Note: the PDK is modified. The flow below ran on ASAP7 with modified .lib files, in which the cells' delays, pin capacitances and power were randomly rescaled. The results are therefore not those of the original ASAP7. The other PDK files (.lef, .gds, wire RC) are unchanged.

===== src/rtl/temp_pkg.sv =====
// temp_pkg: shared field layout, FSM state type and bucket-aging rule for the
// time-sliced Bloom filter line. Both the write-side updater and the read-side
// query engine call calc_shifts so their aging can never disagree.
package temp_pkg;
    localparam int DATA_WIDTH     = 72;
    localparam int NUM_BUCKETS    = 14;
    localparam int BUCKET_SZ      = 4;
    localparam int BITS_SHIFT     = 4;
    localparam int BLOOM_INIT_POS = 16;
    localparam int ADDR_WIDTH     = 19;
    localparam int BIT_IDX_W      = 2;
    localparam int TIMEOUT        = 64;
    localparam int LOOP_W         = BLOOM_INIT_POS - BITS_SHIFT;
    localparam int BLOOM_W        = NUM_BUCKETS * BUCKET_SZ;
    // one extra bit so out-of-range shift values stay distinguishable from 0..14
    localparam int SHIFT_W        = 5;
    localparam int TMO_W          = $clog2(TIMEOUT + 1);

    typedef enum logic [2:0] {IDLE, REQ, WAIT, EVAL, RESP} state_t;

    function automatic logic [LOOP_W-1:0] get_loop(input logic [DATA_WIDTH-1:0] line);
        return line[LOOP_W-1:0];
    endfunction

    function automatic logic [BITS_SHIFT-1:0] get_bucket(input logic [DATA_WIDTH-1:0] line);
        return line[BLOOM_INIT_POS-1:LOOP_W];
    endfunction

    function automatic logic [BLOOM_W-1:0] get_bloom(input logic [DATA_WIDTH-1:0] line);
        return line[BLOOM_INIT_POS +: BLOOM_W];
    endfunction

    // Number of oldest buckets that have expired since the line was last written.
    function automatic logic [SHIFT_W-1:0] calc_shifts(
        input logic [LOOP_W-1:0]     dl,
        input logic [BITS_SHIFT-1:0] db,
        input logic [LOOP_W-1:0]     cl,
        input logic [BITS_SHIFT-1:0] cb
    );
        logic [SHIFT_W-1:0] nb;
        logic [SHIFT_W-1:0] wrapd;
        logic [LOOP_W:0]    gap;
        nb    = SHIFT_W'(NUM_BUCKETS);
        wrapd = nb - {1'b0, db} + {1'b0, cb};
        // loop counter wrapped: only a distance of exactly one loop keeps buckets alive
        gap   = {1'b1, cl} - {1'b0, dl};
        return (cl == dl) ? ((cb >= db) ? SHIFT_W'(cb - db) : '0) :
               (cl > dl)  ? ((cb < db) ? wrapd : nb) :
               ((gap > (LOOP_W+1)'(1)) ? nb : wrapd);
    endfunction
endpackage


===== src/rtl/conta_bucket.sv =====
// conta_bucket: counts live buckets whose selected bit is set.
//   bloom   in  bloom field of the line, bucket i at [i*BUCKET_SZ +: BUCKET_SZ]
//   shifts  in  buckets below this index are expired (>= NUM_BUCKETS: all)
//   bit_idx in  bit position inside each bucket
//   cnt     out number of live buckets with that bit set
module conta_bucket
    import temp_pkg::*;
(
    input  logic [BLOOM_W-1:0]    bloom,
    input  logic [SHIFT_W-1:0]    shifts,
    input  logic [BIT_IDX_W-1:0]  bit_idx,
    output logic [BITS_SHIFT-1:0] cnt
);
    logic [BUCKET_SZ-1:0] b;

    always_comb begin
        cnt = '0;
        b   = '0;
        for (int i = 0; i < NUM_BUCKETS; i++) begin
            b   = bloom[i*BUCKET_SZ +: BUCKET_SZ];
            cnt = cnt + BITS_SHIFT'((SHIFT_W'(i) >= shifts) && b[bit_idx]);
        end
    end
endmodule


===== src/rtl/consulta_linha.sv =====
// consulta_linha: read-only membership query against one time-sliced Bloom line.
//   query_*      in/out  query handshake; query_rdy high only when idle
//   cur_bucket/cur_loop  current time, sampled when the query is accepted
//   sram_rd_*    in/out  read port: req held until ack, data on vld
//   result_*     in/out  result handshake; hit/cnt from live buckets, err on timeout
module consulta_linha
    import temp_pkg::*;
(
    input  logic                  clk,
    input  logic                  reset,
    input  logic                  query_vld,
    output logic                  query_rdy,
    input  logic [ADDR_WIDTH-1:0] query_addr,
    input  logic [BIT_IDX_W-1:0]  query_bit,
    input  logic [BITS_SHIFT-1:0] cur_bucket,
    input  logic [LOOP_W-1:0]     cur_loop,
    output logic                  sram_rd_req,
    output logic [ADDR_WIDTH-1:0] sram_rd_addr,
    input  logic                  sram_rd_ack,
    input  logic                  sram_rd_vld,
    input  logic [DATA_WIDTH-1:0] sram_rd_data,
    output logic                  result_vld,
    input  logic                  result_rdy,
    output logic                  result_hit,
    output logic [BITS_SHIFT-1:0] result_cnt,
    output logic                  result_err
);
    state_t                state;
    logic [BIT_IDX_W-1:0]  bit_q;
    logic [BITS_SHIFT-1:0] cb_q;
    logic [LOOP_W-1:0]     cl_q;
    logic [DATA_WIDTH-1:0] line_q;
    logic [TMO_W-1:0]      tmo;
    logic [SHIFT_W-1:0]    shifts;
    logic [BITS_SHIFT-1:0] live_cnt;
    logic                  timed_out;

    assign query_rdy   = state == IDLE;
    assign sram_rd_req = state == REQ;
    assign result_vld  = state == RESP;
    assign timed_out   = tmo >= TMO_W'(TIMEOUT - 1);
    assign shifts      = calc_shifts(get_loop(line_q), get_bucket(line_q), cl_q, cb_q);

    conta_bucket u_conta (
        .bloom   (get_bloom(line_q)),
        .shifts  (shifts),
        .bit_idx (bit_q),
        .cnt     (live_cnt)
    );

    always_ff @(posedge clk) begin
        if (reset) begin
            state        <= IDLE;
            sram_rd_addr <= '0;
            bit_q        <= '0;
            cb_q         <= '0;
            cl_q         <= '0;
            line_q       <= '0;
            tmo          <= '0;
            result_hit   <= 1'b0;
            result_cnt   <= '0;
            result_err   <= 1'b0;
        end else begin
            case (state)
                IDLE: if (query_vld) begin
                    sram_rd_addr <= query_addr;
                    bit_q        <= query_bit;
                    cb_q         <= cur_bucket;
                    cl_q         <= cur_loop;
                    tmo          <= '0;
                    state        <= REQ;
                end
                REQ: begin
                    tmo <= tmo + 1'b1;
                    // data arriving with the grant wins over an expiring timer
                    if (sram_rd_ack && sram_rd_vld) begin
                        line_q <= sram_rd_data;
                        state  <= EVAL;
                    end else if (timed_out) begin
                        result_hit <= 1'b0;
                        result_cnt <= '0;
                        result_err <= 1'b1;
                        state      <= RESP;
                    end else if (sram_rd_ack) begin
                        state <= WAIT;
                    end
                end
                WAIT: begin
                    tmo <= tmo + 1'b1;
                    if (sram_rd_vld) begin
                        line_q <= sram_rd_data;
                        state  <= EVAL;
                    end else if (timed_out) begin
                        result_hit <= 1'b0;
                        result_cnt <= '0;
                        result_err <= 1'b1;
                        state      <= RESP;
                    end
                end
                EVAL: begin
                    result_hit <= live_cnt != '0;
                    result_cnt <= live_cnt;
                    result_err <= 1'b0;
                    state      <= RESP;
                end
                RESP: if (result_rdy) state <= IDLE;
                default: state <= IDLE;
            endcase
        end
    end
endmodule


===== config.mk =====
export PLATFORM = asap7
export DESIGN_NAME = consulta_linha
export DESIGN_NICKNAME = d
export VERILOG_FILES = /design/src/rtl/temp_pkg.sv /design/src/rtl/conta_bucket.sv /design/src/rtl/consulta_linha.sv
export SDC_FILE = /design/constraint.sdc
export NUM_CORES = 1
export LEC_CHECK = 0
export BC_NLDM_LIB_FILES = /design/modified/asap7sc7p5t_AO_RVT_FF_nldm_211120.lib /design/modified/asap7sc7p5t_INVBUF_RVT_FF_nldm_220122.lib /design/modified/asap7sc7p5t_OA_RVT_FF_nldm_211120.lib /design/modified/asap7sc7p5t_SIMPLE_RVT_FF_nldm_211120.lib /design/modified/asap7sc7p5t_SEQ_RVT_FF_nldm_220123.lib
export BUFFER_PORTS_ARGS = -buffer_cell BUFx2_ASAP7_75t_R
export CAP_MARGIN = 10
export CORE_MARGIN = 1.5
export CORE_UTILIZATION = 58
export CORNER = BC
export DETAILED_ROUTE_END_ITERATION = 10
export PLACE_DENSITY = 0.89
export SETUP_SLACK_MARGIN = 20.0
export SLEW_MARGIN = 20
export SYNTH_ARGS = -nofsm -noshare
export SYNTH_HDL_FRONTEND = slang
export SYNTH_SLANG_ARGS = --single-unit

===== constraint.sdc =====
# times in ps, capacitances in fF
create_clock -name clk -period 870 [get_ports clk]
set_input_delay 43.5 -clock clk [delete_from_list [all_inputs] [get_ports clk]]
set_output_delay 43.5 -clock clk [all_outputs]
set_load 0.5 [all_outputs]

===== asap7_excerpts/config.mk =====
# From asap7/config.mk (excerpt)
# A value set with ?= is a default, which the design's own settings replace.
export DONT_USE_CELLS          = *x1p*_ASAP7* *xp*_ASAP7*
export DONT_USE_CELLS          += SDF* ICG*
export PLACE_DENSITY ?= 0.60
export MIN_ROUTING_LAYER       ?= M2
export MIN_CLK_ROUTING_LAYER   ?= M4
export MAX_ROUTING_LAYER       ?= M7

===== asap7_excerpts/tech.lef =====
# From asap7/lef/asap7_tech_1x_201209.lef (excerpt)
LAYER M2
  TYPE ROUTING ;
  DIRECTION HORIZONTAL ;
  WIDTH 0.018 ;
  PITCH 0.045 0.036 ;
END M2
LAYER M3
  TYPE ROUTING ;
  DIRECTION VERTICAL ;
  PITCH 0.036 ;
  WIDTH 0.018 ;
END M3
LAYER M4
  TYPE ROUTING ;
  DIRECTION HORIZONTAL ;
  PITCH 0.048 ;
  WIDTH 0.024 ;
END M4
LAYER M5
  TYPE ROUTING ;
  DIRECTION VERTICAL ;
  PITCH 0.048 ;
  WIDTH 0.024 ;
END M5
LAYER M6
  TYPE ROUTING ;
  DIRECTION HORIZONTAL ;
  PITCH 0.064 ;
  WIDTH 0.032 ;
END M6
LAYER M7
  TYPE ROUTING ;
  DIRECTION VERTICAL ;
  PITCH 0.064 ;
  WIDTH 0.032 ;
  TYPE ROUTING ;
  DIRECTION VERTICAL ;
END M7
# From asap7/lef/asap7sc7p5t_28_R_1x_220121a.lef (excerpt)
SITE asap7sc7p5t
  CLASS CORE ;
  SIZE 0.054 BY 0.270 ;
END asap7sc7p5t

===== asap7_excerpts/setRC.tcl =====
# From asap7/setRC.tcl (excerpt)
# kohm/um and fF/um, for estimates until the routed wires are extracted.
set_layer_rc -layer M2 -resistance 4.62311E-02 -capacitance 1.84542E-01
set_layer_rc -layer M3 -resistance 3.63251E-02 -capacitance 1.53955E-01
set_layer_rc -layer M4 -resistance 2.03083E-02 -capacitance 1.89434E-01
set_layer_rc -layer M5 -resistance 1.93005E-02 -capacitance 1.71593E-01
set_layer_rc -layer M6 -resistance 1.18619E-02 -capacitance 1.76146E-01
set_layer_rc -layer M7 -resistance 1.25311E-02 -capacitance 1.47030E-01
set_wire_rc -signal -resistance 3.23151E-02 -capacitance 1.73323E-01
set_wire_rc -clock -resistance 5.13971E-02 -capacitance 1.44549E-01

===== asap7_excerpts/modified/cells.lib =====
/* Modified .lib (not the original ASAP7 values) */
/* An excerpt, not the whole library; the values are the modified ones that the flow read. Cells:
   for some kinds of gate, the type with the most total area after synthesis of run 1. Some cells of
   the worst setup path after layout of run 1 are included. Delay tables are given for some arcs of
   that path, cut to the rows and columns near its slews and loads. Of an arc's conditions, only
   those that set its delay on the path are kept. Further tables are examples, with their first few
   index points only. All files have the units and conditions of the first. Everything else is left
   out. */
/* /design/modified/asap7sc7p5t_AO_RVT_FF_nldm_211120.lib (modified) */
library (asap7sc7p5t_AO_RVT_FF_nldm_211120) {
  delay_model : table_lookup;
  capacitive_load_unit (1,ff);
  leakage_power_unit : "1pW";
  time_unit : "1ps";
  voltage_unit : "1V";
  nom_voltage : 0.77;
  lu_table_template (delay_template_7x7_x1) {
    variable_1 : input_net_transition;
    variable_2 : total_output_net_capacitance;
  }
  cell (AO21x1_ASAP7_75t_R) {
    area : 0.08748;
    leakage_power () {
      value : 104.159;
    }
    pin (Y) {
      direction : output;
      function : "(A1 * A2) + (B)";
      max_capacitance : 46.08;
    }
    pin (A1) {
      direction : input;
      capacitance : 0.458806;
    }
    pin (A2) {
      direction : input;
      capacitance : 0.469288;
    }
    pin (B) {
      direction : input;
      capacitance : 0.469503;
    }
  }
  cell (AOI21x1_ASAP7_75t_R) {
    area : 0.11664;
    pin (Y) {
      direction : output;
      function : "(!A1 * !B) + (!A2 * !B)";
      max_capacitance : 23.04;
      timing () {
        related_pin : "A1";
        timing_sense : negative_unate;
        timing_type : combinational;
        cell_rise (delay_template_7x7_x1) {
          index_1 ("5, 10, 20");
          index_2 ("0.72, 1.44");
          values ( \
            "4.69293, 6.01576", \
            "5.40041, 6.74616", \
            "6.37917, 7.96583" \
          );
        }
      }
    }
    pin (A1) {
      direction : input;
      capacitance : 0.917445;
    }
    pin (A2) {
      direction : input;
      capacitance : 0.80643;
    }
    pin (B) {
      direction : input;
      capacitance : 0.918799;
    }
  }
}
/* /design/modified/asap7sc7p5t_INVBUF_RVT_FF_nldm_220122.lib (modified) */
library (asap7sc7p5t_INVBUF_RVT_FF_nldm_211120) {
  lu_table_template (delay_template_7x7_x1) {
    variable_1 : input_net_transition;
    variable_2 : total_output_net_capacitance;
  }
  power_lut_template (power_template_7x7_x1) {
    variable_1 : input_transition_time;
    variable_2 : total_output_net_capacitance;
  }
  cell (BUFx2_ASAP7_75t_R) {
    area : 0.0729;
    leakage_power () {
      value : 146.124;
    }
    pin (Y) {
      direction : output;
      function : "A";
      max_capacitance : 92.16;
      timing () {
        related_pin : "A";
        timing_sense : positive_unate;
        timing_type : combinational;
        cell_rise (delay_template_7x7_x1) {
          index_1 ("5, 10, 20");
          index_2 ("1.44, 2.88, 5.76");
          values ( \
            "14.373, 16.9633, 21.5565", \
            "16.1, 18.6837, 23.2798", \
            "19.1606, 21.7282, 26.3126" \
          );
        }
      }
      internal_power () {
        related_pin : "A";
        rise_power (power_template_7x7_x1) {
          index_1 ("5, 10");
          index_2 ("1.44, 2.88, 5.76");
          values ( \
            "0.342467, 0.358095, 0.374683", \
            "0.332216, 0.345824, 0.361616" \
          );
        }
      }
    }
    pin (A) {
      direction : input;
      capacitance : 0.611665;
    }
  }
  cell (INVx1_ASAP7_75t_R) {
    area : 0.04374;
    leakage_power () {
      value : 40.1179;
    }
    pin (Y) {
      direction : output;
      function : "!A";
      max_capacitance : 46.08;
      timing () {
        related_pin : "A";
        timing_sense : negative_unate;
        timing_type : combinational;
        cell_fall (delay_template_7x7_x1) {
          index_1 ("20, 40");
          index_2 ("1.44, 2.88");
          values ( \
            "7.31534, 10.3384", \
            "9.37202, 13.4599" \
          );
        }
      }
    }
    pin (A) {
      direction : input;
      capacitance : 0.683716;
    }
  }
}
/* /design/modified/asap7sc7p5t_OA_RVT_FF_nldm_211120.lib (modified) */
library (asap7sc7p5t_OA_RVT_FF_nldm_211120) {
  lu_table_template (delay_template_7x7_x1) {
    variable_1 : input_net_transition;
    variable_2 : total_output_net_capacitance;
  }
  power_lut_template (power_template_7x7_x1) {
    variable_1 : input_transition_time;
    variable_2 : total_output_net_capacitance;
  }
  cell (OA211x2_ASAP7_75t_R) {
    area : 0.11664;
    leakage_power () {
      value : 137.338;
    }
    pin (Y) {
      direction : output;
      function : "(A1 * B * C) + (A2 * B * C)";
      max_capacitance : 92.16;
      timing () {
        related_pin : "A2";
        timing_sense : positive_unate;
        timing_type : combinational;
        cell_fall (delay_template_7x7_x1) {
          index_1 ("5, 10, 20, 40");
          index_2 ("1.44, 2.88");
          values ( \
            "28.05, 31.5745", \
            "29.6825, 33.1929", \
            "33.537, 37.0479", \
            "40.641, 44.1232" \
          );
        }
      }
      internal_power () {
        related_pin : "C";
        when : "(!A1 * A2 * B)";
        rise_power (power_template_7x7_x1) {
          index_1 ("5, 10");
          index_2 ("1.44, 2.88");
          values ( \
            "0.275733, 0.282941", \
            "0.273176, 0.28014" \
          );
        }
      }
    }
    pin (A1) {
      direction : input;
      capacitance : 0.416698;
    }
    pin (A2) {
      direction : input;
      capacitance : 0.439223;
    }
    pin (B) {
      direction : input;
      capacitance : 0.336503;
    }
    pin (C) {
      direction : input;
      capacitance : 0.344391;
    }
  }
}
/* /design/modified/asap7sc7p5t_SIMPLE_RVT_FF_nldm_211120.lib (modified) */
library (asap7sc7p5t_SIMPLE_RVT_FF_nldm_250407) {
  lu_table_template (delay_template_7x7) {
    variable_1 : input_net_transition;
    variable_2 : total_output_net_capacitance;
  }
  cell (AND2x2_ASAP7_75t_R) {
    area : 0.08748;
    cell_leakage_power : 191.918;
    leakage_power () {
      value : 191.918;
    }
    pin (Y) {
      direction : output;
      function : "(A * B)";
      max_capacitance : 92.16;
      timing () {
        related_pin : "B";
        timing_sense : positive_unate;
        timing_type : combinational;
        cell_fall (delay_template_7x7) {
          index_1 ("5, 10, 20, 40");
          index_2 ("1.44, 2.88, 5.76");
          values ( \
            "13.5115, 15.6874, 19.3932", \
            "15.1044, 17.2805, 20.9896", \
            "18.2065, 20.3678, 24.0932", \
            "22.8722, 25.1701, 28.9897" \
          );
        }
      }
    }
    pin (A) {
      direction : input;
      capacitance : 0.610769;
    }
    pin (B) {
      direction : input;
      capacitance : 0.623172;
    }
  }
  cell (FAx1_ASAP7_75t_R) {
    area : 0.20412;
    cell_leakage_power : 149.793;
    leakage_power () {
      value : 149.793;
    }
    pin (CON) {
      direction : output;
      function : "(!A * !B) + (!A * !CI) + (!B * !CI)";
      max_capacitance : 46.08;
    }
    pin (SN) {
      direction : output;
      function : "(A * B * !CI) + (A * !B * CI) + (!A * B * CI) + (!A * !B * !CI)";
      max_capacitance : 46.08;
    }
    pin (A) {
      direction : input;
      capacitance : 2.24761;
    }
    pin (B) {
      direction : input;
      capacitance : 2.46618;
    }
    pin (CI) {
      direction : input;
      capacitance : 1.81642;
    }
  }
  cell (MAJx2_ASAP7_75t_R) {
    area : 0.13122;
    pin (Y) {
      direction : output;
      function : "(A * B) + (A * C) + (B * C)";
      max_capacitance : 92.16;
      timing () {
        related_pin : "C";
        timing_sense : positive_unate;
        timing_type : combinational;
        when : "(!A * B)";
        cell_fall (delay_template_7x7) {
          index_1 ("10, 20, 40");
          index_2 ("1.44, 2.88, 5.76");
          values ( \
            "21.8743, 24.5443, 28.9563", \
            "24.4389, 27.1031, 31.5175", \
            "28.5759, 31.3111, 35.805" \
          );
        }
      }
    }
    pin (A) {
      direction : input;
      capacitance : 0.726098;
    }
    pin (B) {
      direction : input;
      capacitance : 1.37577;
    }
    pin (C) {
      direction : input;
      capacitance : 1.18477;
    }
  }
  cell (NAND2x1_ASAP7_75t_R) {
    area : 0.08748;
    cell_leakage_power : 135.092;
    leakage_power () {
      value : 135.092;
    }
    pin (Y) {
      direction : output;
      function : "(!A) + (!B)";
      max_capacitance : 46.08;
      timing () {
        related_pin : "A";
        timing_sense : negative_unate;
        timing_type : combinational;
        cell_rise (delay_template_7x7) {
          index_1 ("20, 40");
          index_2 ("1.44, 2.88");
          values ( \
            "18.3636, 23.455", \
            "24.4657, 31.0996" \
          );
        }
      }
    }
    pin (A) {
      direction : input;
      capacitance : 0.863184;
    }
    pin (B) {
      direction : input;
      capacitance : 0.86444;
    }
  }
  cell (NOR2x1_ASAP7_75t_R) {
    area : 0.08748;
    cell_leakage_power : 50.4602;
    leakage_power () {
      value : 50.4602;
    }
    pin (Y) {
      direction : output;
      function : "(!A * !B)";
      max_capacitance : 46.08;
      timing () {
        related_pin : "A";
        timing_sense : negative_unate;
        timing_type : combinational;
        cell_rise (delay_template_7x7) {
          index_1 ("5, 10, 20");
          index_2 ("0.72, 1.44, 2.88");
          values ( \
            "6.58985, 8.42458, 12.0131", \
            "7.77353, 9.66682, 13.2732", \
            "9.29849, 11.5558, 15.5631" \
          );
        }
      }
    }
    pin (A) {
      direction : input;
      capacitance : 0.860658;
    }
    pin (B) {
      direction : input;
      capacitance : 0.87231;
    }
  }
  cell (OR3x1_ASAP7_75t_R) {
    area : 0.08748;
    cell_leakage_power : 77.1751;
    leakage_power () {
      value : 77.1751;
    }
    pin (Y) {
      direction : output;
      function : "(A) + (B) + (C)";
      max_capacitance : 46.08;
    }
    pin (A) {
      direction : input;
      capacitance : 0.653695;
    }
    pin (B) {
      direction : input;
      capacitance : 0.613187;
    }
    pin (C) {
      direction : input;
      capacitance : 0.646268;
    }
  }
  cell (OR5x1_ASAP7_75t_R) {
    area : 0.11664;
    pin (Y) {
      direction : output;
      function : "(A) + (B) + (C) + (D) + (E)";
      max_capacitance : 46.08;
      timing () {
        related_pin : "E";
        timing_sense : positive_unate;
        timing_type : combinational;
        cell_fall (delay_template_7x7) {
          index_1 ("10, 20");
          index_2 ("2.88, 5.76");
          values ( \
            "45.1477, 54.5766", \
            "46.7569, 56.1717" \
          );
        }
      }
    }
    pin (A) {
      direction : input;
      capacitance : 0.56734;
    }
    pin (B) {
      direction : input;
      capacitance : 0.522478;
    }
    pin (C) {
      direction : input;
      capacitance : 0.520474;
    }
    pin (D) {
      direction : input;
      capacitance : 0.52088;
    }
    pin (E) {
      direction : input;
      capacitance : 0.561649;
    }
  }
  cell (XNOR2x2_ASAP7_75t_R) {
    area : 0.16038;
    cell_leakage_power : 273.226;
    leakage_power () {
      value : 273.226;
    }
    pin (Y) {
      direction : output;
      function : "(A * B) + (!A * !B)";
      max_capacitance : 92.16;
      timing () {
        related_pin : "B";
        timing_sense : negative_unate;
        timing_type : combinational;
        when : "!A";
        cell_fall (delay_template_7x7) {
          index_1 ("5, 10");
          index_2 ("1.44, 2.88");
          values ( \
            "25.5424, 28.2409", \
            "26.7905, 29.4837" \
          );
        }
      }
    }
    pin (A) {
      direction : input;
      capacitance : 1.03895;
    }
    pin (B) {
      direction : input;
      capacitance : 0.973766;
    }
  }
}
/* /design/modified/asap7sc7p5t_SEQ_RVT_FF_nldm_220123.lib (modified) */
library (asap7sc7p5t_SEQ_RVT_FF_nldm_220123) {
  lu_table_template (delay_template_7x7) {
    variable_1 : input_net_transition;
    variable_2 : total_output_net_capacitance;
  }
  power_lut_template (passive_power_template_7x1) {
    variable_1 : input_transition_time;
  }
  cell (DFFHQNx1_ASAP7_75t_R) {
    area : 0.2916;
    leakage_power () {
      value : 182.345;
    }
    pin (QN) {
      direction : output;
      function : "IQN";
      max_capacitance : 46.08;
      timing () {
        related_pin : "CLK";
        timing_sense : non_unate;
        timing_type : rising_edge;
        cell_fall (delay_template_7x7) {
          index_1 ("10, 20");
          index_2 ("2.88, 5.76");
          values ( \
            "34.476, 41.5632", \
            "36.6439, 43.7334" \
          );
        }
      }
    }
    pin (CLK) {
      direction : input;
      capacitance : 0.412388;
      internal_power () {
        when : "(!D * !QN)";
        fall_power (passive_power_template_7x1) {
          index_1 ("5, 10");
          values ( \
            "1.10951, 1.10055" \
          );
        }
      }
    }
    pin (D) {
      direction : input;
      capacitance : 0.490866;
    }
    ff (IQN,IQNN) {
      clocked_on : "CLK";
      next_state : "!D";
    }
  }
}

Results with the modified .lib:
# ---- Cells and area after synthesis of run 1, for the excerpt's cell types
# lib_cell count area_um2
set synth_cells_by_type {}
lappend synth_cells_by_type {DFFHQNx1 125 36.450}
lappend synth_cells_by_type {OA211x2 147 17.146}
lappend synth_cells_by_type {BUFx2 166 12.101}
lappend synth_cells_by_type {AO21x1 99 8.661}
lappend synth_cells_by_type {NAND2x1 84 7.348}
lappend synth_cells_by_type {INVx1 107 4.680}
lappend synth_cells_by_type {XNOR2x2 22 3.528}
lappend synth_cells_by_type {AND2x2 30 2.624}
lappend synth_cells_by_type {FAx1 12 2.449}
lappend synth_cells_by_type {NOR2x1 16 1.400}
lappend synth_cells_by_type {MAJx2 10 1.312}
lappend synth_cells_by_type {OR3x1 13 1.137}
lappend synth_cells_by_type {AOI21x1 7 0.816}
lappend synth_cells_by_type {OR5x1 5 0.583}
lappend synth_cells_by_type {{types not in the excerpt (32)} 110 14.099}
lappend synth_cells_by_type {total 953 114.336}

# ---- Slew, load and delay along the final worst setup path of run 1
# Extracted parasitics: loads include the wires, and delays are computed at the effective capacitance, not at the whole load.
dict set report layout_launch {
  path_type {reg-to-reg}
  launch_clock_arrival_ps 70.0
}
# lib_cell arc edges wire_delay_in_ps input_slew_ps load_cap_fF cell_delay_ps
set layout_arcs {}
lappend layout_arcs {DFFHQNx1 CLK->QN rise->fall 0.0 11.5 3.32 35.8}
lappend layout_arcs {NAND2x1 A->Y fall->rise 0.2 22.0 2.07 21.2}
lappend layout_arcs {FAx1 CI->CON rise->fall 0.2 25.0 2.42 25.1}
lappend layout_arcs {MAJx2 C->Y fall->fall 0.1 35.9 3.62 31.5}
lappend layout_arcs {OA211x2 A2->Y fall->fall 0.2 15.8 0.66 30.0}
lappend layout_arcs {OR4x1 C->Y fall->fall 0.0 11.6 0.91 29.9}
lappend layout_arcs {AO211x2 C->Y fall->fall 0.1 12.0 0.68 11.2}
lappend layout_arcs {OR4x1 D->Y fall->fall 0.0 3.9 0.69 27.9}
lappend layout_arcs {OR5x1 E->Y fall->fall 0.0 10.6 3.30 46.5}
lappend layout_arcs {AND2x2 B->Y fall->fall 0.4 28.3 4.09 23.8}
lappend layout_arcs {AO21x2 A1->Y fall->fall 0.4 14.2 2.01 14.2}
lappend layout_arcs {AND2x2 B->Y fall->fall 0.1 6.5 1.73 14.4}
lappend layout_arcs {{(+7 left out)} -- -- -- -- -- --}
lappend layout_arcs {FAx1 CON->SN fall->rise 0.0 28.5 0.74 15.3}
lappend layout_arcs {INVx1 A->Y rise->fall 0.0 26.8 2.51 10.4}
lappend layout_arcs {FAx1 B->CON fall->rise 0.1 13.5 3.71 34.7}
lappend layout_arcs {FAx1 CON->SN rise->fall 0.0 59.9 0.76 16.5}
lappend layout_arcs {INVx1 A->Y fall->rise 0.0 22.9 2.50 11.2}
lappend layout_arcs {FAx1 B->CON rise->fall 0.1 14.7 2.69 24.2}
lappend layout_arcs {FAx1 CI->CON fall->rise 0.2 36.5 1.01 25.2}
lappend layout_arcs {XNOR2x2 B->Y rise->rise 0.1 35.0 1.24 27.8}
lappend layout_arcs {XNOR2x2 B->Y rise->fall 0.1 9.1 1.68 27.0}
lappend layout_arcs {AO21x1 B->Y fall->fall 0.1 10.2 0.97 11.3}
lappend layout_arcs {AOI21x1 A1->Y fall->rise 0.1 5.9 1.41 6.1}
lappend layout_arcs {OA31x2 A2->Y rise->rise 0.1 16.5 0.59 26.5}
dict set report layout_path_end {
  arrival_time_ps 810.0
  required_ps 932.4
  path_slack_ps 122.3
}

Results with the modified .lib:
==> results_dict.tcl, run 1 <==
set metrics [dict create \
    synthFlopType "DFFHQNx1" \
    maxCapViolations 0 \
    yosys_warnings 1 \
    rsz0062_at_grt "false" \
    cts_tree "built" \
    drt-m2-wl_um 857 \
    regToRegStartpoint "cl_q[0]" \
    cts_hold_buf 43 \
    grt_max_degree 92 \
    setup_tns_ps 0 \
    wl_m3_mm 1.18 \
    final_common_cell "BUFx2" \
    critPathKind "reg -> reg" \
    ys_seq_area_frac 0.319 \
    postCtsSetupBuffers 0 \
    coreArea_um2 193 \
    die_height_um 17.0 \
    wl_m4_um 295 \
    finalWirelength_mm 2.45 \
    p_total_mw 1.91 \
    drt_iter0_drc 276 \
    start_kind "flop" \
    start_util 0.594 \
    fp.dieArea_um2 290 \
    utilization 0.672 \
    top_level_ports 143 \
    swShare 0.242 \
    cp_max_fo 5 \
    clock_path_buffers 2 \
    crit_slowest_cell "FAx1" \
    seqPwrFrac 0.292 \
    worst_slew_pin_slew_ps 199 \
    pwr-share-clk 0.214 \
    layout_common_cells "BUFx2 (242), OA211x2 (147), DFFHQNx1 (125), INVx1 (107), AO21x1 (99)" \
    grt_usage 0.0988 \
    place_congestion 0.547 \
    holdPathStages 2 \
    path_common_cell "FAx1" \
    gr-total-overflow 0 \
    cts-htree-levels 4 \
    ir_drop_mv 4.57 \
    port-buffer-count 142 \
    setup_violations 0 \
    cts_num_sinks 125 \
    dp.cells 1029 \
    hp-class "in -> reg" \
    num_vias 8565 \
    drc_errors 0 \
    dp_hpwl_mm 1.62 \
    final_nets 1175 \
    powerDensity_nw_per_um2 14800 \
    r2r-end "result_hit" \
    fmax_mhz 1340 \
    min_period_ps 748 \
    ctsResizeCount 0 \
    synth_cells 953 \
    grt_pass1_vias 7610 \
    row_count 51 \
    crit_arrival_ps 810 \
    slowest_delay_ps 54 \
    vias_per_cell 7.36 \
    synth_seq_cells 125 \
    hold_violations 0 \
    die_w_um 17.0 \
    pwr-share-comb 0.494 \
    syn_avg_cell_area_um2 0.120 \
    routedWlPerCell_um 2.10 \
    grt_first_pass_wirelength_mm 3.71 \
    final_cells 1163 \
    finClkSkew_ps 4.10 \
    clkTransAtPathRegs_ps 12 \
    p_leak_nw 121 \
    diodes 0 \
    maxSlewViolCount 0 \
    p_switching_mw 0.463 \
    postRouteAntennaNets 0 \
    hold_end "line_q[67]" \
    reg2reg_depth 27 \
    synth_nets 1080 \
    synth_async_sr_flop_share 0 \
    clk_latency_ps 72 \
    synth.distinct_cells 46 \
    endpoint_kind "flop" \
    drive_gt1_frac 0.510 \
    area_delta_synth_final_pct 13.2 \
    cts-root-buf "BUFx4" \
    cts_buffers 17 \
    status "finished, final reports clean" \
    dr.pass1.iters 4 \
    finalCritPeriodShare 0.859 \
    p_int_mw 1.45 \
    cp.required_ps 932 \
    netlist_area_um2 114 \
    r2r_slack_ps 122 \
    min_from "sram_rd_data[67]" \
    max_slew_margin 0.379 \
]
[per-layer routing]
| metal | share of wire | GRT usage | vias up |
|---|---|---|---|
| M7 | 0 | 0 | - |
| M6 | 0 | 0 | 0 |
| M5 | 0.047 | 0.0380 | 0 |
| M4 | 0.12 | 0.0414 | 101 |
| M3 | 0.48 | 0.188 | 648 |
| M2 | 0.35 | 0.217 | 4499 |
| M1 | - | - | 3317 |
[power groups by stage]
stage	registers, mW	logic [mW]	clock network, mW
after floorplan	0.557	0.932	0
after global placement	0.569	0.907	0
after detailed placement	0.569	0.912	0
after CTS	0.558	0.924	0.410
after global routing	0.562	0.973	0.418
final	0.559	0.944	0.409
[worst max-delay path by stage]
stage | startpoint | to | slack (ps) | cells past startpoint
2_1_floorplan | cl_q[0] | result_hit | 152 | 27
3_3_place_gp | cl_q[0] | result_hit | 133 | 27
6_report | cl_q[0] | result_hit | 122 | 27
4_1_cts | cl_q[0] | result_hit | 121 | 27
3_5_place_dp | cl_q[0] | result_hit | 121 | 27
5_1_grt | cl_q[0] | result_hit | 93 | 27
[registers in the layout, indices dropped and copies added (netlist names)]
signal,flops
result_err,1
bit_q,2
sram_rd_addr,19
line_q,72
cb_q,4
cl_q,12
result_hit,1
state,3
tmo,7
result_cnt,4
[cell usage after synthesis (4+ instances only)]
| library cell | n | area, um2 |
|---|---|---|
| OA211x2 | 147 | 17.1 |
| AO21x1 | 99 | 8.66 |
| OAI22x1 | 4 | 0.583 |
| AND3x1 | 11 | 0.962 |
| MAJx2 | 10 | 1.31 |
| FAx1 | 12 | 2.45 |
| INVx1 | 107 | 4.68 |
| NOR2x1 | 16 | 1.40 |
| OR4x1 | 6 | 0.612 |
| AO22x1 | 5 | 0.656 |
| DFFHQNx1 | 125 | 36.5 |
| OAI21x1 | 12 | 1.40 |
| XNOR2x2 | 22 | 3.53 |
| NAND2x1 | 84 | 7.35 |
| AND2x2 | 30 | 2.62 |
| OR3x1 | 13 | 1.14 |
| BUFx2 | 166 | 12.1 |
| OR5x1 | 5 | 0.583 |
| XOR2x2 | 7 | 1.12 |
| OA21x2 | 23 | 2.35 |
| AOI21x1 | 7 | 0.816 |
[final cells by class]
type / count / area (um2)
Fill cell: 880 / 63.2
Sequential cell: 125 / 36.5
Tap cell: 102 / 2.97
Clock buffer: 30 / 6.52
Multi-Input combinational cell: 547 / 60.3
Clock inverter: 2 / 0.160
Inverter: 110 / 4.86
Timing Repair Buffer: 247 / 18.2
[worst max-delay path: cells and delay by family (launching register included)]
kind,cells,cell delay [ps]
buf+inv,3,32
compound gates,6,99
fa+ha+maj,8,295
xor+xnor,3,69
flops,1,36
simple gates,7,205
[per-stage QoR]
stage / hold slack [ps] / instance area, um2 / worst slack (ps)
5_1_grt: -0.195 / 129 / 92.8
2_1_floorplan: 32.5 / 114 / 152
6_report: 2.84 / 129 / 122
3_3_place_gp: 33.2 / 115 / 133
4_1_cts: 0.00525 / 125 / 121
3_5_place_dp: 33.8 / 115 / 121
[kinds of logic (layout without fill, tap and decap cells)]
logic type	after synthesis	after routing	share of synthesized area
buffers and inverters	281	389	0.155
AOI/OAI and AO/OA	316	316	0.306
adders and majority gates	22	22	0.0329
DFF	125	125	0.319
xor gates and xnor gates	32	32	0.0453
and+or+nand+nor	177	177	0.143
Note: power is estimated with default switching activity, not from simulation.
==> run 2: changes to the inputs <==
Settings changed: CORE_UTILIZATION 58 to 30, CTS_CLUSTER_SIZE from default to 16, GPL_ROUTABILITY_DRIVEN from default to 0, PLACE_DENSITY 0.89 to 0.56.
Results with the modified .lib:
==> results_dict.tcl, run 2 (same netlist as run 1, synthesis figures left out) <==
set metrics [dict create \
    status "finished, final reports clean" \
    area_delta_synth_final_pct 12.6 \
    cp_max_fo 5 \
    endpoint_kind "flop" \
    setup.worst_path.end "result_hit" \
    cts_buffers 17 \
    setup_slack_ps 120 \
    ctsResizeCount 0 \
    gr-total-overflow 0 \
    place_worst_setup_slack_ps 121 \
    grt_usage 0.0633 \
    min_period_ps 750 \
    utilization 0.344 \
    fill_cells 1797 \
    crit_arrival_ps 813 \
    finClkSkew_ps 3.56 \
    reg2reg_depth 27 \
    cts-root-buf "BUFx4" \
    fmax_mhz 1330 \
    crit_slowest_cell "FAx1" \
    cts_num_sinks 125 \
    start_util 0.306 \
    critPathKind "reg -> reg" \
    final_common_cell "BUFx2" \
    fp.dieArea_um2 507 \
    port-buffer-count 142 \
    wl_m3_mm 1.22 \
    critPathLaunch "cl_q[0]" \
    cts_hold_buf 88 \
    finalWirelength_mm 2.67 \
    clkTransAtPathRegs_ps 12 \
    setup_violations 0 \
    ir_drop_mv 2.51 \
    cp.required_ps 933 \
    cp_num_buf_inv 3 \
    largest_reg_flops 72 \
    grt_first_pass_wirelength_mm 4.13 \
    p_total_mw 1.80 \
    critPathTopFamily "adder cells" \
    coreArea_um2 374 \
    drt-m2-wl_mm 1.13 \
    drive_gt1_frac 0.509 \
    dr.pass1.iters 4 \
    dp.cells 1071 \
    finalCritPeriodShare 0.862 \
    drt_iter0_drc 164 \
    vias_per_cell 6.89 \
    slowest_delay_ps 53 \
    layout_common_cells "BUFx2 (243), OA211x2 (147), DFFHQNx1 (125), INVx1 (107), AO21x1 (99)" \
    diodes 0 \
    worst_slew_pin_slew_ps 178 \
    postCtsSetupBuffers 0 \
    r2r-end "result_hit" \
    cts_tree "built" \
    die_height_um 22.5 \
    row_count 71 \
    routedWlPerCell_um 2.22 \
    powerDensity_nw_per_um2 14000 \
    postRouteAntennaNets 0 \
    hp-class "in -> reg" \
    dp_hpwl_mm 1.89 \
    clk_latency_ps 71 \
    maxSlewViolCount 0 \
    drc_errors 0 \
    wl_m4_um 199 \
    final_cells 1200 \
    critical_path_depth 27 \
    rsz0062_at_grt "false" \
    path_common_cell "FAx1" \
    clock_path_buffers 2 \
    setup_tns_ps 0 \
    max_slew_margin 0.444 \
    regToRegStartpoint "cl_q[0]" \
    hold_violations 0 \
    p_leak_nw 117 \
    r2r_slack_ps 120 \
    largestRegisters "line_q: 72 flops, sram_rd_addr: 19 flops, cl_q: 12 flops" \
    grt_pass1_vias 7896 \
    maxCapViolations 0 \
    grt_max_degree 102 \
    start_kind "flop" \
    top_register "line_q" \
    num_vias 8270 \
    top_level_ports 143 \
    final_nets 1175 \
    die_w_um 22.5 \
    cts-htree-levels 4 \
]
[run 2: cell count changes in the layout (fill, tap and decap cells not counted), sizes merged]
cell,previous run,this run
INV,112,111
BUF,277,275
[run 2: how the worst min path moves through the flow]
stage                                start  slack [ps]  depth (start not counted)         end
after floorplan                     tmo[5]          33                          2      tmo[5]
after global placement              tmo[4]          33                          2      tmo[4]
after detailed placement            tmo[4]          34                          2      tmo[4]
after CTS                     query_bit[0]         0.2                          2    bit_q[0]
after global routing      sram_rd_data[59]        0.08                          2  line_q[59]
final                     sram_rd_data[57]           4                          2  line_q[57]
[run 2: metrics by stage]
stage / hold WS, ps / area [um2]
6_report: 3.82 / 129
5_1_grt: 0.0818 / 129
4_1_cts: 0.166 / 128
3_5_place_dp: 33.9 / 117
3_3_place_gp: 33.3 / 116
2_1_floorplan: 32.5 / 114
[run 2: power breakdown]
group          total (mW)  internal, mW  switching, mW
combinational       0.940         0.617          0.323
clock               0.302         0.222         0.0805
sequential          0.557         0.507         0.0506
total                1.80          1.35          0.454
[run 2: worst register-to-register path, delay by kind of cell (launching register included)]
family	cells	stage delay (ps)
AND/OR/NAND/NOR	7	208
flip-flops	1	36
XOR/XNOR	3	70
buffers and inverters	3	33
AO/OA/AOI/OAI	6	100
adder cells (fa/ha/maj)	8	296
[run 2: cell type report]
| cell class | instances | area [um2] | area share |
|---|---|---|---|
| timing repair buffer | 247 | 18.2 | 0.141 |
| clock inverter | 1 | 0.0875 | 0.000680 |
| tap | 142 | 4.14 | 0.0322 |
| sequential | 125 | 36.5 | 0.283 |
| multi-input combinational | 547 | 60.3 | 0.468 |
| clock buffer | 28 | 4.72 | 0.0367 |
| inverter | 110 | 4.86 | 0.0377 |
[run 2: metal layers]
layer,global-route usage,vias up,share of wire
M1,-,3315,-
M2,0.146,4469,0.42
M3,0.119,380,0.46
M4,0.0226,106,0.075
M5,0.0218,0,0.044
M6,0,0,0
M7,0,-,0
==> run 3: changes to the inputs <==
Settings changed: SYNTH_HIERARCHICAL from default to 1, SYNTH_MINIMUM_KEEP_SIZE from default to 0.
Clock period 870 ps to 900 ps, I/O delays scaled along.
Results with the modified .lib:
==> results_dict.tcl, run 3 <==
set metrics [dict create \
    ir_drop_mv 2.09 \
    final_common_cell "BUFx2" \
    syn_avg_cell_area_um2 0.114 \
    hold_violations 0 \
    dr.pass1.iters 4 \
    dp.cells 1109 \
    maxCapViolations 0 \
    ctsResizeCount 0 \
    worst_slew_pin_slew_ps 187 \
    diodes 0 \
    critPathTopFamily "adder cells" \
    grt_usage 0.0646 \
    die_w_um 22.4 \
    row_count 71 \
    yosysTopAreaCell "DFFHQNx1" \
    start_kind "flop" \
    cp_max_fo 11 \
    die_height_um 22.4 \
    fmax_mhz 1390 \
    synthFlopType "DFFHQNx1" \
    largest_reg_flops 72 \
    powerDensity_nw_per_um2 7840 \
    num_vias 8545 \
    grt_pass1_vias 7899 \
    dp_hpwl_mm 1.85 \
    gr-total-overflow 0 \
    clkTransAtPathRegs_ps 14 \
    p_total_mw 1.01 \
    postPlaceCellArea_um2 116 \
    top_register "line_q" \
    cts_tree "built" \
    cp.required_ps 968 \
    cts-htree-levels 4 \
    cts_num_sinks 125 \
    netlist_area_um2 113 \
    rsz0062_at_grt "false" \
    yosys-top-cells-count "INVx1 (173), BUFx2 (164), OA211x2 (134)" \
    setup_tns_ps 0 \
    clock_path_buffers 2 \
    area_delta_synth_final_pct 14.4 \
    clk_latency_ps 73 \
    coreArea_um2 372 \
    synth_seq_cells 125 \
    ys_seq_area_frac 0.322 \
    cp_num_buf_inv 7 \
    setup_violations 0 \
    endpoint_kind "flop" \
    p_leak_nw 118 \
    critPathKind "reg -> reg" \
    drc_errors 0 \
    cts_buffers 17 \
    synth.distinct_cells 36 \
    min_period_ps 721 \
    cts-root-buf "BUFx4" \
    synth_nets 1123 \
    finalWirelength_mm 2.71 \
    hold_slack_ps 4.23 \
    synth_cells 994 \
    maxSlewViolCount 0 \
    finalCritPeriodShare 0.801 \
    synth_area_leaders "DFFHQNx1 (32%), OA211x2 (14%), BUFx2 (11%)" \
    crit_arrival_ps 789 \
    setup_slack_ps 179 \
    layout_common_cells "BUFx2 (249), INVx1 (173), OA211x2 (134), AO21x1 (133), DFFHQNx1 (125)" \
    synth_most_common_cell "INVx1" \
    final_nets 1225 \
    drt_iter0_drc 131 \
    synth_async_sr_flop_share 0 \
    slowest_delay_ps 49 \
    synth_top_cell_area_share 0.322 \
    crit_slowest_cell "OR5x1" \
    fin_area_um2 129 \
    port-buffer-count 142 \
    postRouteAntennaNets 0 \
    routedWlPerCell_um 2.17 \
    postCtsSetupBuffers 0 \
    utilization 0.348 \
    place_worst_setup_slack_ps 177 \
    grt_max_degree 77 \
    vias_per_cell 6.83 \
    max_slew_margin 0.415 \
    fp.dieArea_um2 503 \
    top_level_ports 143 \
    hp-class "in -> reg" \
    status "finished, final reports clean" \
    grt_first_pass_wirelength_mm 4.21 \
    yosys_warnings 33 \
    start_util 0.304 \
    final_cells 1251 \
    finClkSkew_ps 4.45 \
    drive_gt1_frac 0.466 \
    largestRegisters "line_q: 72 flops, sram_rd_addr: 19 flops, cl_q: 12 flops" \
]
[run 3: changes by cell type after synthesis, moves of 8 or more]
cell / previous run / this run
OA211x2: 147 / 134
INVx1: 107 / 173
AOI21x1: 7 / 15
AO21x1: 99 / 133
NAND2x1: 84 / 53
[run 3: worst reg2reg max path, delay by kind of cell (launching register included)]
family	cells	stage delay, ps
adder cells (fa/ha/maj)	8	252
AND/OR/NAND/NOR	11	242
flip-flops	1	32
buffers and inverters	7	63
XOR/XNOR	1	17
AO/OA/AOI/OAI	4	111
[run 3: layer usage]
layer	wire length, um	up-vias	GRT usage	share of wire
M7	0	-	0	0
M6	0	0	0	0
M5	81	0	0.0191	0.030
M4	269	68	0.0285	0.099
M3	1210	463	0.117	0.45
M2	1150	4631	0.153	0.42
M1	-	3383	-	-
[run 3: where the power goes]
part	switching [mW]	leakage (nW)	internal, mW
Combinational	0.111	86.0	0.222
Sequential	0.0118	24.6	0.369
Clock	0.0923	7.64	0.209
[run 3: path summary, 6_finish.rpt]
path | slack, ps | startpoint | end | cells after the start
worst max-delay path | 179 | line_q[0] | result_hit | 31
worst min-delay path | 4 | sram_rd_data[37] | line_q[37] | 2
worst max register to register | 179 | line_q[0] | result_hit | 31
worst min register to register | 30 | result_err | result_err | 1
[run 3: final cells by class]
class / count / area [um2]
sequential: 125 / 36.5
timing repair buffer: 256 / 19.8
clock inverter: 11 / 0.962
fill: 1799 / 242
multi-input combinational: 522 / 56.2
tap: 142 / 4.14
inverter: 174 / 7.63
clock buffer: 21 / 4.23
[run 3: cell families after synthesis]
logic type      share of synthesized area
simple gates                        0.115
buf+inv                             0.182
fa+ha+maj                          0.0322
compound gates                      0.309
xor+xnor                           0.0399
flops                               0.322
[run 3: repair_timing]
action,4_1_cts,5_1_grt
setup endpoints to repair,0,0
hold buffers,80,26
endpoints found under the hold margin,84,26
